`config.mk`:
```
export PLATFORM = ihp-sg13g2
export DESIGN_NAME = adder_share_arbiter
export DESIGN_NICKNAME = d
export VERILOG_FILES = /design/src/rtl/adder_share_pkg.sv /design/src/rtl/adder_share_arbiter_cla.sv /design/src/rtl/adder_share_arbiter_rr.sv /design/src/rtl/adder_share_arbiter.sv
export SDC_FILE = /design/constraint.sdc
export NUM_CORES = 1
export LEC_CHECK = 0
export ABC_AREA = 0
export BUFFER_PORTS_ARGS = -buffer_cell sg13g2_buf_2
export CAP_MARGIN = 20
export CORE_ASPECT_RATIO = 1.1
export CORE_MARGIN = 20
export CORE_UTILIZATION = 53
export DETAILED_ROUTE_END_ITERATION = 16
export GPL_ROUTABILITY_DRIVEN = 1
export PLACE_DENSITY = 0.82
export SETUP_SLACK_MARGIN = 0.4
export SYNTH_ARGS = -nofsm -noshare
export SYNTH_HDL_FRONTEND = slang
export SYNTH_SLANG_ARGS = --single-unit
```
`constraint.sdc`:
```
create_clock -name Clk -period 2.2 [get_ports Clk]
set_input_delay 0.33 -clock Clk [delete_from_list [all_inputs] [get_ports Clk]]
set_output_delay 0.33 -clock Clk [all_outputs]
set_load 0.05 [all_outputs]
```
`src/rtl/adder_share_pkg.sv`:
```
// Shared types and constants for the adder-sharing arbiter.
package adder_share_pkg;

  // The adder core is 16 bits wide.
  localparam int WIDTH     = 16;
  localparam int DEF_N_REQ = 3;
  // The tag field is sized for the largest supported requester count (8).
  localparam int OP_ID_W   = 3;

  typedef enum logic [1:0] {
    IDLE = 2'd0,
    EXEC = 2'd1,
    RESP = 2'd2
  } state_t;

  typedef struct packed {
    logic [WIDTH-1:0]   a;
    logic [WIDTH-1:0]   b;
    logic               cin;
    logic [OP_ID_W-1:0] id;
  } add_op_t;

endpackage

```
`src/rtl/adder_share_arbiter_cla.sv`:
```
// 16-bit two-level carry-lookahead adder: four 4-bit groups whose carries
// are produced by a group-level lookahead unit.
module cla16 (
  input  logic [15:0] a,
  input  logic [15:0] b,
  input  logic        cin,
  output logic [15:0] sum,
  output logic        cout
);

  logic [15:0] w_p;
  logic [15:0] w_g;
  logic [16:0] w_c;
  logic [3:0]  w_gp;
  logic [3:0]  w_gg;
  logic [4:0]  w_gc;

  assign w_p = a ^ b;
  assign w_g = a & b;

  genvar gi;
  generate
    for (gi = 0; gi < 4; gi++) begin : g_grp
      localparam int B = 4 * gi;
      // Group generate/propagate feed the second-level lookahead.
      assign w_gg[gi] = w_g[B+3]
                      | (w_p[B+3] & w_g[B+2])
                      | (w_p[B+3] & w_p[B+2] & w_g[B+1])
                      | (w_p[B+3] & w_p[B+2] & w_p[B+1] & w_g[B]);
      assign w_gp[gi] = &w_p[B+3:B];
      // Bit carries inside the group, expanded from the group carry-in.
      assign w_c[B]   = w_gc[gi];
      assign w_c[B+1] = w_g[B] | (w_p[B] & w_gc[gi]);
      assign w_c[B+2] = w_g[B+1] | (w_p[B+1] & w_g[B])
                      | (w_p[B+1] & w_p[B] & w_gc[gi]);
      assign w_c[B+3] = w_g[B+2] | (w_p[B+2] & w_g[B+1])
                      | (w_p[B+2] & w_p[B+1] & w_g[B])
                      | (w_p[B+2] & w_p[B+1] & w_p[B] & w_gc[gi]);
    end
  endgenerate

  // Second-level lookahead across the four groups.
  assign w_gc[0] = cin;
  assign w_gc[1] = w_gg[0] | (w_gp[0] & w_gc[0]);
  assign w_gc[2] = w_gg[1] | (w_gp[1] & w_gg[0]) | (w_gp[1] & w_gp[0] & w_gc[0]);
  assign w_gc[3] = w_gg[2] | (w_gp[2] & w_gg[1]) | (w_gp[2] & w_gp[1] & w_gg[0])
                 | (w_gp[2] & w_gp[1] & w_gp[0] & w_gc[0]);
  assign w_gc[4] = w_gg[3] | (w_gp[3] & w_gg[2]) | (w_gp[3] & w_gp[2] & w_gg[1])
                 | (w_gp[3] & w_gp[2] & w_gp[1] & w_gg[0])
                 | (w_gp[3] & w_gp[2] & w_gp[1] & w_gp[0] & w_gc[0]);

  assign w_c[16] = w_gc[4];
  assign sum     = w_p ^ w_c[15:0];
  assign cout    = w_c[16];

endmodule

```
`src/rtl/adder_share_arbiter_rr.sv`:
```
// Combinational round-robin arbiter: picks the first requester at or above
// ptr, wrapping modulo N_REQ. Produces a one-hot grant plus its index.
module rr_arbiter #(
  parameter int N_REQ = 3,
  parameter int ID_W  = 2
) (
  input  logic [N_REQ-1:0] req,
  input  logic [ID_W-1:0]  ptr,
  output logic [N_REQ-1:0] gnt,
  output logic [ID_W-1:0]  gnt_idx,
  output logic             any_gnt
);

  // Distance of each requester from the pointer, in priority order.
  int w_dist [N_REQ];

  genvar gi;
  generate
    for (gi = 0; gi < N_REQ; gi++) begin : g_dist
      assign w_dist[gi] = (gi >= int'(ptr)) ? (gi - int'(ptr))
                                            : (gi + N_REQ - int'(ptr));
    end
  endgenerate

  // Pick the valid requester with the smallest distance from the pointer.
  always_comb begin
    int best_dist;
    int best_idx;
    best_dist = N_REQ;
    best_idx  = 0;
    any_gnt   = 1'b0;
    gnt       = '0;
    for (int i = 0; i < N_REQ; i++) begin
      if (req[i] && (w_dist[i] < best_dist)) begin
        best_dist = w_dist[i];
        best_idx  = i;
        any_gnt   = 1'b1;
      end
    end
    for (int i = 0; i < N_REQ; i++) begin
      gnt[i] = any_gnt && (best_idx == i);
    end
    gnt_idx = ID_W'(best_idx);
  end

endmodule

```
`src/rtl/adder_share_arbiter.sv`:
```
// Shares one 16-bit CLA among N_REQ requesters: round-robin accept in IDLE,
// add from registered operands in EXEC, hold a tagged result in RESP.
module adder_share_arbiter #(
  parameter int N_REQ = adder_share_pkg::DEF_N_REQ,
  parameter int WIDTH = adder_share_pkg::WIDTH,
  parameter int ID_W  = 2
) (
  input  logic                   Clk,
  input  logic                   Reset,
  input  logic [N_REQ-1:0]       req_valid,
  input  logic [N_REQ*WIDTH-1:0] req_a,
  input  logic [N_REQ*WIDTH-1:0] req_b,
  input  logic [N_REQ-1:0]       req_cin,
  output logic [N_REQ-1:0]       req_ready,
  output logic                   rsp_valid,
  output logic [ID_W-1:0]        rsp_id,
  output logic [WIDTH-1:0]       rsp_sum,
  output logic                   rsp_cout,
  output logic                   rsp_ovf,
  input  logic                   rsp_ready,
  output logic                   busy
);

  import adder_share_pkg::*;

  state_t           r_state;
  state_t           w_state_next;
  logic [ID_W-1:0]  r_rr_ptr;
  logic [ID_W-1:0]  w_rr_ptr_next;
  add_op_t          r_op;

  logic [N_REQ-1:0] w_gnt;
  logic [ID_W-1:0]  w_gnt_idx;
  logic             w_any;
  logic             w_accept;
  logic [N_REQ-1:0] w_req_ready;

  logic [WIDTH-1:0] w_sum;
  logic             w_cout;
  logic             w_ovf;

  logic             r_rsp_valid;
  logic [ID_W-1:0]  r_rsp_id;
  logic [WIDTH-1:0] r_rsp_sum;
  logic             r_rsp_cout;
  logic             r_rsp_ovf;

  rr_arbiter #(
    .N_REQ (N_REQ),
    .ID_W  (ID_W)
  ) u_arb (
    .req     (req_valid),
    .ptr     (r_rr_ptr),
    .gnt     (w_gnt),
    .gnt_idx (w_gnt_idx),
    .any_gnt (w_any)
  );

  // The adder only ever sees the registered operands.
  cla16 u_add (
    .a    (r_op.a),
    .b    (r_op.b),
    .cin  (r_op.cin),
    .sum  (w_sum),
    .cout (w_cout)
  );

  assign w_ovf = (r_op.a[WIDTH-1] == r_op.b[WIDTH-1]) &&
                 (w_sum[WIDTH-1] != r_op.a[WIDTH-1]);

  // Next-state, pointer advance and acceptance; grants only in IDLE.
  always_comb begin
    w_state_next  = r_state;
    w_rr_ptr_next = r_rr_ptr;
    w_req_ready   = '0;
    w_accept      = 1'b0;
    case (r_state)
      IDLE: begin
        if (w_any) begin
          w_req_ready   = w_gnt;
          w_accept      = 1'b1;
          w_state_next  = EXEC;
          w_rr_ptr_next = (int'(w_gnt_idx) == N_REQ - 1) ? '0
                                                         : (w_gnt_idx + ID_W'(1));
        end
      end
      EXEC: w_state_next = RESP;
      RESP: begin
        if (rsp_ready) begin
          w_state_next = IDLE;
        end
      end
      default: w_state_next = IDLE;
    endcase
  end

  // Acceptance is suppressed while reset is held so nothing is granted then.
  assign req_ready = w_req_ready & {N_REQ{~Reset}};

  // State register and round-robin pointer.
  always_ff @(posedge Clk or posedge Reset) begin
    if (Reset) begin
      r_state  <= IDLE;
      r_rr_ptr <= '0;
    end else begin
      r_state  <= w_state_next;
      r_rr_ptr <= w_rr_ptr_next;
    end
  end

  // Latch the granted requester's operands and tag at acceptance.
  always_ff @(posedge Clk or posedge Reset) begin
    if (Reset) begin
      r_op <= '0;
    end else if (w_accept) begin
      r_op.a   <= req_a[w_gnt_idx*WIDTH +: WIDTH];
      r_op.b   <= req_b[w_gnt_idx*WIDTH +: WIDTH];
      r_op.cin <= req_cin[w_gnt_idx];
      r_op.id  <= OP_ID_W'(w_gnt_idx);
    end
  end

  // Capture the result at the end of EXEC and hold it until taken.
  always_ff @(posedge Clk or posedge Reset) begin
    if (Reset) begin
      r_rsp_valid <= 1'b0;
      r_rsp_id    <= '0;
      r_rsp_sum   <= '0;
      r_rsp_cout  <= 1'b0;
      r_rsp_ovf   <= 1'b0;
    end else if (r_state == EXEC) begin
      r_rsp_valid <= 1'b1;
      r_rsp_id    <= ID_W'(r_op.id);
      r_rsp_sum   <= w_sum;
      r_rsp_cout  <= w_cout;
      r_rsp_ovf   <= w_ovf;
    end else if ((r_state == RESP) && rsp_ready) begin
      r_rsp_valid <= 1'b0;
    end
  end

  assign rsp_valid = r_rsp_valid;
  assign rsp_id    = r_rsp_id;
  assign rsp_sum   = r_rsp_sum;
  assign rsp_cout  = r_rsp_cout;
  assign rsp_ovf   = r_rsp_ovf;
  assign busy      = (r_state != IDLE);

endmodule

```
Yosys cells after proc, flatten, opt, wreduce, memory -nomap -nowiden

Index checks and enable logic that the tools add are counted.

Register bits: 60
Input bits: 105
Output and inout bits: 25
Logic and storage cells: 199

$add $sub $neg: 7
Magnitude comparators: 7
Equal/unequal tests: 9
Shifts and indexed selects: 2
Multiplexer cells: 22
Bitwise logic cells: 123
Reduce and logical (&&, ||, !) cells: 18

Operators by type and width:

| cell                                                         | count |
|---|---|
| 2-to-1 mux 32 bit                                            | 5 |
| variable part select 48 x 7 -> 16 bit                        | 2 |
| bitwise AND 1 bit                                            | 72 |
| less-than comparator 32 bit                                  | 2 |
| bitwise OR 1 bit                                             | 46 |
| logical NOT 32 bit                                           | 1 |
| less-than comparator 32 x 3 -> 1 bit (second input constant) | 1 |
| XOR 16 bit                                                   | 2 |
| bitwise AND 16 bit                                           | 1 |
| AND reduction 4 bit                                          | 4 |
| 2-to-1 mux 1 bit                                             | 9 |
| logical AND 1 bit                                            | 8 |
| 2-to-1 mux 2 bit                                             | 4 |
| subtractor 3 x 2 -> 4 bit (first input constant)             | 2 |
| == test 2 bit (second input constant)                        | 3 |
| 2-to-1 mux 3 bit                                             | 2 |
| case mux 2 bit (3 select lines)                              | 1 |
| subtractor 1 x 2 -> 3 bit (first input constant)             | 2 |
| subtractor 2 x 2 -> 3 bit (first input constant)             | 2 |
| == test 2 x 1 -> 1 bit (second input constant)               | 2 |
| >= comparator 1 x 2 -> 1 bit (first input constant)          | 2 |
| AND reduction 2 bit                                          | 2 |
| nonzero test 2 bit                                           | 2 |
| bitwise AND 3 bit                                            | 1 |
| other kinds (10)                                             | 10 |

Longest topological paths before layout

Gate-level depths: netlist of run 1.

Word-level depth: 16
Depth in mapped cells: 13
Gate-level depth less buffers: 11

Hierarchy

From an unflattened synthesis of run 1, not the netlist that was laid out.

Cells, all modules: 393
Area total of the unflattened synthesis: 6701.0 um^2

Modules (own cells, without submodules):

| module              | instances | cells each | area an instance (um^2) | seq. area each (um^2) |
|---|---|---|---|---|
| adder_share_arbiter | 1         | 262        | 5334.9                  | 2939.3 |
| cla16               | 1         | 117        | 1251.8                  | 0.0 |
| rr_arbiter          | 1         | 14         | 114.3                   | 0.0 |

Worst setup path before layout of run 1

No wires, ideal clock.

Path type: register to output
Start point: register r_state[1]
End point: output port req_ready[0]
Arrival: 1571 ps
Data required time: 1870 ps
Path slack: 299 ps
Cell stages (with the launch flop): 7
Path buffers: 3
Path through: dfrbpq_1 -> or2_1 -> buf_1 -> or2_1 -> buf_1 -> buf_1 -> nor4_1

Word-level cells in the longest chain between the ends: 3

Ends and longest elaborated chain:

| what                     | RTL line                   | source |
|---|---|---|
| start: declaration       | adder_share_arbiter.sv:26  | `state_t r_state;` |
| start signal: assignment | adder_share_arbiter.sv:106 | `r_state <= w_state_next;` |
| logical NOT 2 bit        | adder_share_arbiter.sv:77  | `case (r_state)` |
| 2-to-1 mux 3 bit         | adder_share_arbiter.sv:77  |  |
| bitwise AND 3 bit        | adder_share_arbiter.sv:98  | `assign req_ready = w_req_ready & {N_REQ{~Reset}};` |
| end: declaration         | adder_share_arbiter.sv:14  | `output logic [N_REQ-1:0] req_ready,` |

No other way between the ends.

Worst setup path after layout of run 1

Start point: register, netlist name r_op[4]
End point: register r_rsp_cout, in the netlist rsp_cout

Word-level cells in the longest chain between the ends: 6
Elaborated cells between the ends (all ways): 10
Classes of those cells: bitwise: 9; reduce/logical: 1

Ends and longest elaborated chain:

| what                   | RTL line                      | source |
|---|---|---|
| bitwise AND 16 bit     | adder_share_arbiter_cla.sv:19 | `assign w_g = a & b;` |
| bitwise AND 1 bit      | adder_share_arbiter_cla.sv:29 | `\| (w_p[B+3] & w_p[B+2] & w_p[B+1] & w_g[B]);` |
| bitwise OR 1 bit       | adder_share_arbiter_cla.sv:29 |  |
| bitwise AND 1 bit      | adder_share_arbiter_cla.sv:49 | `\| (w_gp[3] & w_gp[2] & w_gp[1] & w_gg[0])` |
| bitwise OR 1 bit       | adder_share_arbiter_cla.sv:49 |  |
| bitwise OR 1 bit *     | adder_share_arbiter_cla.sv:50 | `\| (w_gp[3] & w_gp[2] & w_gp[1] & w_gp[0] & w_gc[0]);` |
| end signal: assignment | adder_share_arbiter.sv:135    | `r_rsp_cout <= w_cout;` |
| end: declaration       | adder_share_arbiter.sv:45     | `logic r_rsp_cout;` |

Every way passes the cells marked *; elsewhere a longest branch is shown, timed or not.
A chain may end at the register's enable or synchronous reset.

==> results.ini, run 1 <==
[sta]
max-slew-margin-rel_pct=89.21
min_period_ns=1.847
maxSlewViolCount=0
skew_ns=0.003286
fin_tns_setup_ns=0
tightest_slew_ns=0.2706
setup_violations=0
clock.fmax_mhz=541.6
period_share_pct=83.93
drv_fanout=1
hold_viol=0
rsz0062_at_grt=true

[worst_setup_path]
worstPathMaxFanout=4
reg2reg_depth=12
timing.rr.end=rsp_cout$_DFFE_PP0P_
worst_setup_path_start_kind=flop
cp.arrival_ns=2.06
path_class=flop to flop
r2r-start=r_op[4]$_DFFE_PP0P_
endpoint_kind=flop
required_ns=2.41
rrSetupSlack_ns=0.35

[final_layout]
n_antenna_cell=0
syn_to_final_growth_pct=24.69
layout-drive-gt1-share_pct=25.42
fin_util_pct=69.59
nNetsFinal=759
fillers=628
final-seq-area_um2=2901
multi_input_area_um2=3498

[min_path]
hold_path_end=r_state[1]$_DFFE_PP0P_
whs_path_depth=2
hold_start=rsp_ready
hold_class=input pin to flop

[outcome]
violations=fanout limit
outcome=finished with violations

[clock_network]
root_buffer=buf_4
htreeDepth=4
worst_skew_pair.late_latency_ns=0.33
cts.path.max_buffers=2
cts_tree=done
cts_hold_buf=0
clk_pin_slew_ns=0.03
cts_buffers=17
cts.sinks=59

[drt]
routed_wl_mm=15.03
remaining_drc_errors=0
first_iter_violations=169
vias=3785
dr.pass1.iters=4
via_per_inst=5.761
wl_per_cell_um=22.88
ant_nets=0

[die]
chipHeight_um=159.1
rows=30
io_pins=130
core-area_um2=12250
initial_core_util_pct=55.81
taps=0
dieArea_um2=23590
die_w_um=148.3

[logic_synthesis]
avgSynthCellArea_um2=14.06
synth_largest_area_cell=dfrbpq_1
yosysWarnings=1
ys_seq_area_share_pct=42.29
synthTopCellsByArea=dfrbpq_1, o21ai_1, nand2_1
syn_nets=591
syn_inst=486
synth_area_um2=6835
synthDistinctLibCells=26
synth_seq_cells=59
synth_top_area_share_pct=42.29

[placement]
dp_hpwl_mm=12.29
io_buffers=129
place_congestion=0.6004

[global_route]
grt_start_max_net_pins=17
grt_pass1_wl_mm=23.11
grt_pass1_vias=3790
grt_use_total_pct=8.749
overflow=0
antenna_found_initial=0

[job]
maxCapViolations=0

[power_and_ir_drop]
p_per_area_nw_per_um2=684.0
ir_drop_uv=8601
power.leakage_nw=286.5

[worst max-delay path, stage by stage, from the launching register on]
cell,delay (ns)
dfrbpq_2,0.20
a21o_2,0.11
nand3_1,0.12
a221oi_1,0.21
a22oi_1,0.18
o21ai_1,0.19
nand4_1,0.14
a21o_2,0.19
a22oi_1,0.10
nor2_2,0.07
buf_1,0.08
a21oi_2,0.06
a21o_1,0.08
[layout make-up]
type                    instances  area share [%]
flip-flops and latches         59           34.04
multi-input cells             375           41.05
repair buffers                189           19.22
clock buffers                  17           4.599
clock inverters                 5          0.3194
inverters                      12          0.7664
[report_power, final]
group / switching [mW] / internal [mW]
Clock: 0.299 / 0.553
Combinational: 1.43 / 1.02
Sequential: 0.326 / 2.21
Total: 2.05 / 3.78
[worst max path at each step]
stage | slack [ns] | startpoint | end | depth (start not counted)
after floorplan | 0.46 | r_op[21]$_DFFE_PP0P_ | rsp_ovf$_DFFE_PP0P_ | 13
after global placement | 0.36 | r_op[20]$_DFFE_PP0P_ | rsp_ovf$_DFFE_PP0P_ | 11
after detailed placement | 0.27 | r_op[4]$_DFFE_PP0P_ | rsp_ovf$_DFFE_PP0P_ | 11
after CTS | 0.39 | r_op[5]$_DFFE_PP0P_ | rsp_ovf$_DFFE_PP0P_ | 12
after global routing | 0.18 | r_op[4]$_DFFE_PP0P_ | rsp_cout$_DFFE_PP0P_ | 12
final | 0.35 | r_op[4]$_DFFE_PP0P_ | rsp_cout$_DFFE_PP0P_ | 12
[sequential cells by signal (all words and copies together), names as in the netlist]
signal     cells
r_op          34
r_rr_ptr       2
r_state        2
rsp_cout       1
rsp_id         2
rsp_ovf        1
rsp_sum       16
rsp_valid      1
[cells in the final DEF (no fill, tap or decap), types with 2 or more instances in the layout]
master	netlist	routed
a21o_1	2	2
a21o_2	2	2
a21oi_1	14	13
a22oi_1	7	7
and2_1	5	4
buf_1	28	56
buf_2	0	130
buf_4	7	3
buf_8	5	17
dfrbpq_1	59	53
dfrbpq_2	0	6
inv_1	12	17
mux2_1	4	4
nand2_1	102	102
nand2b_1	38	37
nand3_1	39	39
nand4_1	2	2
nor2_1	8	8
nor2b_1	2	2
nor3_1	8	7
nor4_2	0	2
o21ai_1	100	100
or2_1	5	5
or2_2	2	2
xnor2_1	24	24
xor2_1	7	7
[synthesized netlist by cell type]
| cell | number |
|---|---|
| nand2_1 | 102 |
| o21ai_1 | 100 |
| dfrbpq_1 | 59 |
| nand3_1 | 39 |
| nand2b_1 | 38 |
| buf_1 | 28 |
| xnor2_1 | 24 |
| a21oi_1 | 14 |
| inv_1 | 12 |
| nor2_1 | 8 |
| nor3_1 | 8 |
| a22oi_1 | 7 |
| buf_4 | 7 |
| xor2_1 | 7 |
| and2_1 | 5 |
| buf_8 | 5 |
| or2_1 | 5 |
| mux2_1 | 4 |
| a21o_1 | 2 |
| a21o_2 | 2 |
| nand4_1 | 2 |
| nor2b_1 | 2 |
| nor4_1 | 2 |
| or2_2 | 2 |
| a221oi_1 | 1 |
| nor2_2 | 1 |
[stage by stage]
stage          power, mW  hold slack, ns  area, um2  setup slack, ns  instances
3_5_place_dp       4.875          0.2748       7929           0.2687        621
6_report           5.830          0.1524       8522           0.3535        657
3_3_place_gp       4.769          0.2730       7929           0.3557        621
2_1_floorplan      4.418          0.2623       6846           0.4639        486
5_1_grt            6.214          0.1361       8522           0.1811        657
4_1_cts            5.786          0.1349       8397           0.3901        647
[timing repair]
item	in CTS	in global routing
resized for setup	5	12
endpoints found under the setup margin	6	9
setup buffers	4	10
pin swaps	5	11
[kinds of logic (layout without fill, tap and decap cells)]
family / count (synthesis) / in the layout / synth area share, %
and+or+nand+nor: 214 / 214 / 25.67
buffers and inverters: 52 / 223 / 7.141
DFF: 59 / 59 / 42.29
AOI/OAI and AO/OA: 126 / 126 / 17.25
xor gates and xnor gates: 31 / 31 / 6.584
muxes: 4 / 4 / 1.062
[per-layer routing]
metal,GRT usage (%),up-vias,wire (um)
Metal4,0,0,599
Metal3,14.50,108,6779
Metal2,21.18,1671,7655
Metal5,0,-,0
Metal1,-,2006,-
Note: power is estimated with default switching activity, not from simulation.
==> inputs of run 2 (changes only) <==
--- a/config.mk
+++ b/config.mk
@@ -5,15 +5,15 @@
 export SDC_FILE = /design/constraint.sdc
 export NUM_CORES = 1
 export LEC_CHECK = 0
-export ABC_AREA = 0
+export ABC_AREA = 1
 export BUFFER_PORTS_ARGS = -buffer_cell sg13g2_buf_2
 export CAP_MARGIN = 20
 export CORE_ASPECT_RATIO = 1.1
 export CORE_MARGIN = 20
-export CORE_UTILIZATION = 53
+export CORE_UTILIZATION = 52
 export DETAILED_ROUTE_END_ITERATION = 16
 export GPL_ROUTABILITY_DRIVEN = 1
-export PLACE_DENSITY = 0.82
+export PLACE_DENSITY = 0.83
 export SETUP_SLACK_MARGIN = 0.4
 export SYNTH_ARGS = -nofsm -noshare
 export SYNTH_HDL_FRONTEND = slang
==> constraint.sdc (replaced) <==
create_clock -name Clk -period 1.9 [get_ports Clk]
set_input_delay 0.285 -clock Clk [delete_from_list [all_inputs] [get_ports Clk]]
set_output_delay 0.285 -clock Clk [all_outputs]
set_load 0.05 [all_outputs]
==> results.ini, run 2 <==
[outcome]
outcome=finished with violations
violations=fanout limit, setup timing

[global_route]
grt_use_total_pct=13.02
grt_pass1_wl_mm=30.92
antenna_found_initial=0
grt_pass1_vias=4411
overflow=0
grt_start_max_net_pins=17

[sta]
drv_fanout=1
max-slew-margin-rel_pct=88.20
maxSlewViolCount=0
setup_violations=13
whs_ns=0.1338
hold_viol=0
worst_slack_ns=-0.4279
tightest_slew_ns=0.2958
skew_ns=0.008652
rsz0062_at_grt=true
period_share_pct=122.5
min_period_ns=2.328
clock.fmax_mhz=429.6

[final_layout]
top_register=r_op
final-instance-count-excl-fill=744
nNetsFinal=836
syn_to_final_growth_pct=51.68
largest_register_ffs=34
layout_common_cells=buf_2, buf_1, o21ai_1, dfrbpq_1, nand2_1
n_antenna_cell=0
final_common_cell=buf_2
multi_input_area_um2=2914
layout-drive-gt1-share_pct=33.06
final-seq-area_um2=2901
fillers=389

[die]
initial_core_util_pct=54.09
die_w_um=143.2
chipHeight_um=153.5
taps=0
dieArea_um2=21980
rows=29
io_pins=130
core-area_um2=11260

[logic_synthesis]
synth_seq_cells=59
synth_top_area_share_pct=47.46
ys_seq_area_share_pct=47.46
synth_most_common_cell=o21ai_1
yosys-top-cells-count=o21ai_1, nand2_1, dfrbpq_1, inv_1, nor2_1
synth_largest_area_cell=dfrbpq_1
synth_area_um2=6091
yosysWarnings=1
synthTopCellsByArea=dfrbpq_1, o21ai_1, nand2_1
synth-main-ff-cell=dfrbpq_1
synthDistinctLibCells=21
syn_inst=423
syn_nets=528
avgSynthCellArea_um2=14.40

[clock_network]
worst_skew_pair.late_latency_ns=0.34
root_buffer=buf_4
cts.sinks=59
clk_pin_slew_ns=0.03
cts_tree=done
htreeDepth=4
cts_hold_buf=0
cts.path.max_buffers=2
cts_buffers=17

[power_and_ir_drop]
ir_drop_uv=11700
power.leakage_nw=218.1
p_per_area_nw_per_um2=955.9
power_mw=8.831

[drt]
remaining_drc_errors=0
dr_wl_metal3_mm=9.352
vias=4917
routed_wl_mm=23.56
metal4_length_mm=4.166
via_per_inst=6.609
first_iter_violations=648
wl_per_cell_um=31.66
wl_metal2_mm=10.01
ant_nets=0
top_layer=Metal5
dr.pass1.iters=5

[worst_setup_path]
worst_setup_path_start_kind=flop
cp.arrival_ns=2.54
worstPathMaxFanout=3
required_ns=2.11
endpoint_kind=flop
path_class=flop to flop

[placement]
place_congestion=0.6101
io_buffers=129
placed_cells=573
dp_hpwl_mm=12.22

[min_path]
hold_class=input pin to flop

[job]
maxCapViolations=0

-- run 2: final cells by class --
type / count / share of cell area, %
Inverter: 40 / 2.592
Clock buffer: 27 / 5.027
Clock inverter: 5 / 0.2946
Sequential cell: 59 / 31.40
Multi-Input combinational cell: 304 / 31.54
Timing Repair Buffer: 309 / 29.14
-- run 2: timing repair --
item / 4_1_cts / 5_1_grt
setup buffers: 121 / 18
gates resized for setup: 19 / 71
endpoints found under the setup margin: 35 / 50
pin swaps: 6 / 15
-- run 2: worst paths after layout --
kind | start | cells past startpoint | slack, ns | to
min | req_a[20] | 3 | 0.13 | r_op[24]$_DFFE_PP0P_
max in group asynchronous | Reset | 4 | 0.98 | rsp_sum[4]$_DFFE_PP0P_
min in group asynchronous | Reset | 2 | 0.28 | r_op[30]$_DFFE_PP0P_
min reg2reg | rsp_sum[15]$_DFFE_PP0P_ | 2 | 0.30 | rsp_sum[15]$_DFFE_PP0P_
max | r_op[5]$_DFFE_PP0P_ | 25 | -0.43 | rsp_sum[1]$_DFFE_PP0P_
max reg2reg | r_op[5]$_DFFE_PP0P_ | 25 | -0.43 | rsp_sum[1]$_DFFE_PP0P_
-- run 2: through the flow --
stage	setup slack, ns	setup TNS (ns)	util [%]	instance area [um2]
finish	-0.4279	-3.549	82.05	9239
global route	-0.4648	-5.065	82.05	9239
CTS	0.003649	0	78.75	8867
detailed placement	-0.06566	-0.2483	65.98	7430
global placement	0.07678	0	65.98	7430
floorplan	0.1533	0	-	6111
-- run 2: logic make-up (layout without fill, tap and decap cells) --
logic type | count (synthesis) | count (layout) | share of synthesized area [%]
simple gates | 175 | 175 | 23.65
compound gates | 108 | 108 | 17.78
buf+inv | 60 | 381 | 6.107
flops | 59 | 59 | 47.46
xor+xnor | 21 | 21 | 5.005
-- run 2: worst max-delay path: stages (launching register included) --
cell and delay [ns]:
dfrbpq_2 0.20, xor2_1 0.14, buf_1 0.09, buf_1 0.08
buf_1 0.07, buf_1 0.06, buf_1 0.07, buf_1 0.08
buf_1 0.10, buf_1 0.08, buf_1 0.07, buf_1 0.07
buf_1 0.07, buf_1 0.08, buf_1 0.08, buf_1 0.07
buf_1 0.06, buf_1 0.06, buf_1 0.06, buf_1 0.07
buf_1 0.07, buf_1 0.07, buf_1 0.07, buf_1 0.08
xnor2_1 0.13, a21oi_1 0.10
-- run 2: per-layer routing --
layer / vias up / GRT usage, %
Metal5: - / 0
Metal1: 2070 / -
Metal4: 12 / 2.405
Metal2: 2295 / 32.17
Metal3: 540 / 19.07
-- run 2: power by group --
part	internal, mW	switching (mW)
registers	2.55	0.368
logic	2.05	2.73
clock network	0.702	0.434
total	5.30	3.54
==> inputs of run 3 (changes only) <==
--- a/config.mk
+++ b/config.mk
@@ -8,12 +8,11 @@
 export ABC_AREA = 1
 export BUFFER_PORTS_ARGS = -buffer_cell sg13g2_buf_2
 export CAP_MARGIN = 20
-export CORE_ASPECT_RATIO = 1.1
 export CORE_MARGIN = 20
-export CORE_UTILIZATION = 52
+export CORE_UTILIZATION = 56
 export DETAILED_ROUTE_END_ITERATION = 16
 export GPL_ROUTABILITY_DRIVEN = 1
-export PLACE_DENSITY = 0.83
+export PLACE_DENSITY = 0.88
 export SETUP_SLACK_MARGIN = 0.4
 export SYNTH_ARGS = -nofsm -noshare
 export SYNTH_HDL_FRONTEND = slang
==> constraint.sdc (replaced) <==
create_clock -name Clk -period 3 [get_ports Clk]
set_input_delay 0.45 -clock Clk [delete_from_list [all_inputs] [get_ports Clk]]
set_output_delay 0.45 -clock Clk [all_outputs]
set_load 0.05 [all_outputs]
==> results.ini, run 3 (synthesis results as in run 2) <==
[sta]
max-slew-margin-rel_pct=89.25
clock.fmax_mhz=443.3
min_period_ns=2.256
setup_violations=0
drv_fanout=1
skew_ns=0.005997
rsz0062_at_grt=false
fin_tns_setup_ns=0
hold_viol=0
maxSlewViolCount=0
tightest_slew_ns=0.2696
period_share_pct=75.20

[die]
io_pins=130
dieArea_um2=20820
rows=26
initial_core_util_pct=59.78
die_w_um=144.3
core-area_um2=10190
taps=0
chipHeight_um=144.3

[final_layout]
nNetsFinal=691
final_common_cell=buf_2
syn_to_final_growth_pct=27.76
largest_register_ffs=34
top_register=r_op
final-instance-count-excl-fill=589
layout-drive-gt1-share_pct=28.18
layout_common_cells=buf_2, o21ai_1, nand2_1, dfrbpq_1, inv_1
stdcell_area_um2=7782
n_antenna_cell=0
fin_util_pct=76.37

[clock_network]
cts_hold_buf=0
cts.path.max_buffers=2
cts_resized=0
cts_buffers=17
cts.sinks=59
clk_pin_slew_ns=0.03
worst_skew_pair.late_latency_ns=0.33
cts_setup_buffers=0
cts_tree=done
root_buffer=buf_4
htreeDepth=4

[outcome]
outcome=finished with violations
violations=fanout limit

[worst_setup_path]
endpoint_kind=output port
cp_slowest_cell=nor2_1
worst_setup_path_start_kind=flop
cp.arrival_ns=1.81
timing.rr.end=rsp_ovf$_DFFE_PP0P_
reg2reg_depth=26
critical_path.max_stage_delay_ns=0.23
r2r-start=r_op[20]$_DFFE_PP0P_
required_ns=2.55
worstPathMaxFanout=8
crit_top_cell=inv_1
rrSetupSlack_ns=0.96
crit_start=r_rr_ptr[1]$_DFFE_PP0P_
path_class=flop to output port
crit_chain=inv_1 -> a21oi_1 -> o21ai_1 -> nand2_1 -> inv_1 -> nor3_1 -> nor2_1 -> inv_1 -> nor2_1 -> inv_1 -> nor2_1 -> buf_2

[min_path]
hold_class=flop to flop
whs_path_depth=2
hold_path_end=rsp_cout$_DFFE_PP0P_
hold_start=rsp_cout$_DFFE_PP0P_

[placement]
io_buffers=129
place_area_um2=7363
place_congestion=0.6205
dp_hpwl_mm=12.33
placed_cells=567

[global_route]
grt_use_total_pct=9.806
grt_pass1_vias=3426
grt_pass1_wl_mm=22.69
antenna_found_initial=0
overflow=0
grt_start_max_net_pins=17

[power_and_ir_drop]
p_per_area_nw_per_um2=530.7
power.leakage_nw=209.5
ir_drop_uv=5139

[drt]
routed_wl_mm=14.94
wl_per_cell_um=25.37
vias=3403
first_iter_violations=212
via_per_inst=5.778
dr.pass1.iters=4
ant_nets=0
remaining_drc_errors=0

[job]
maxCapViolations=0

## run 3: cell types whose count changed in the layout (fill, tap and decap cells not counted), moves of 5 or more
cell	previous run	this run
buf_1	141	35
buf_2	168	129
buf_8	24	16
dfrbpq_1	53	59
dfrbpq_2	6	0
inv_1	39	44
nand2_1	51	61
nand2_2	28	18
nor2_1	34	39
nor2_2	6	1
## run 3: through the flow
stage | worst slack, ns | hold slack [ns] | power, mW
floorplan | 0.9069 | 0.2722 | 3.023
global route | 0.5694 | 0.2699 | 4.381
CTS | 0.7685 | 0.2830 | 4.138
detailed placement | 0.8471 | 0.2854 | 3.498
finish | 0.7440 | 0.2917 | 4.130
global placement | 0.9783 | 0.2792 | 3.413
## run 3: final cells by class
| type | count | area (um2) |
|---|---|---|
| sequential | 59 | 2890 |
| multi-input combinational | 304 | 2829 |
| fill | 449 | 2408 |
| timing repair buffer | 164 | 1424 |
| clock buffer | 17 | 391.9 |
| inverter | 40 | 219.5 |
| clock inverter | 5 | 27.22 |
## run 3: worst max-delay path by stage
stage,endpoint,slack (ns)
2_1_floorplan,req_ready[0],0.91
6_report,req_ready[0],0.74
3_5_place_dp,r_op[11]$_DFFE_PP0P_,0.85
5_1_grt,req_ready[0],0.57
3_3_place_gp,r_op[35]$_DFFE_PP0P_,0.98
4_1_cts,req_ready[0],0.77
## run 3: power breakdown
part | total (mW) | internal (mW) | switching, mW
clock | 0.628 | 0.406 | 0.223
combinational | 1.71 | 0.625 | 1.08
sequential | 1.79 | 1.61 | 0.186
total | 4.13 | 2.64 | 1.49
## run 3: per-layer routing
| layer | vias up | share of wire, % | GRT usage [%] | wire, um |
|---|---|---|---|---|
| Metal5 | - | 0.094 | 0 | 14 |
| Metal4 | 2 | 4.0 | 0 | 594 |
| Metal3 | 108 | 44 | 15.41 | 6627 |
| Metal2 | 1519 | 52 | 24.97 | 7705 |
| Metal1 | 1774 | - | - | - |
## run 3: critical path, delay by kind of cell (launching register included)
kind,cells,cell delay [ns]
AOI/OAI and AO/OA,2,0.21
buffers and inverters,5,0.54
DFF,1,0.19
and+or+nand+nor,5,0.55
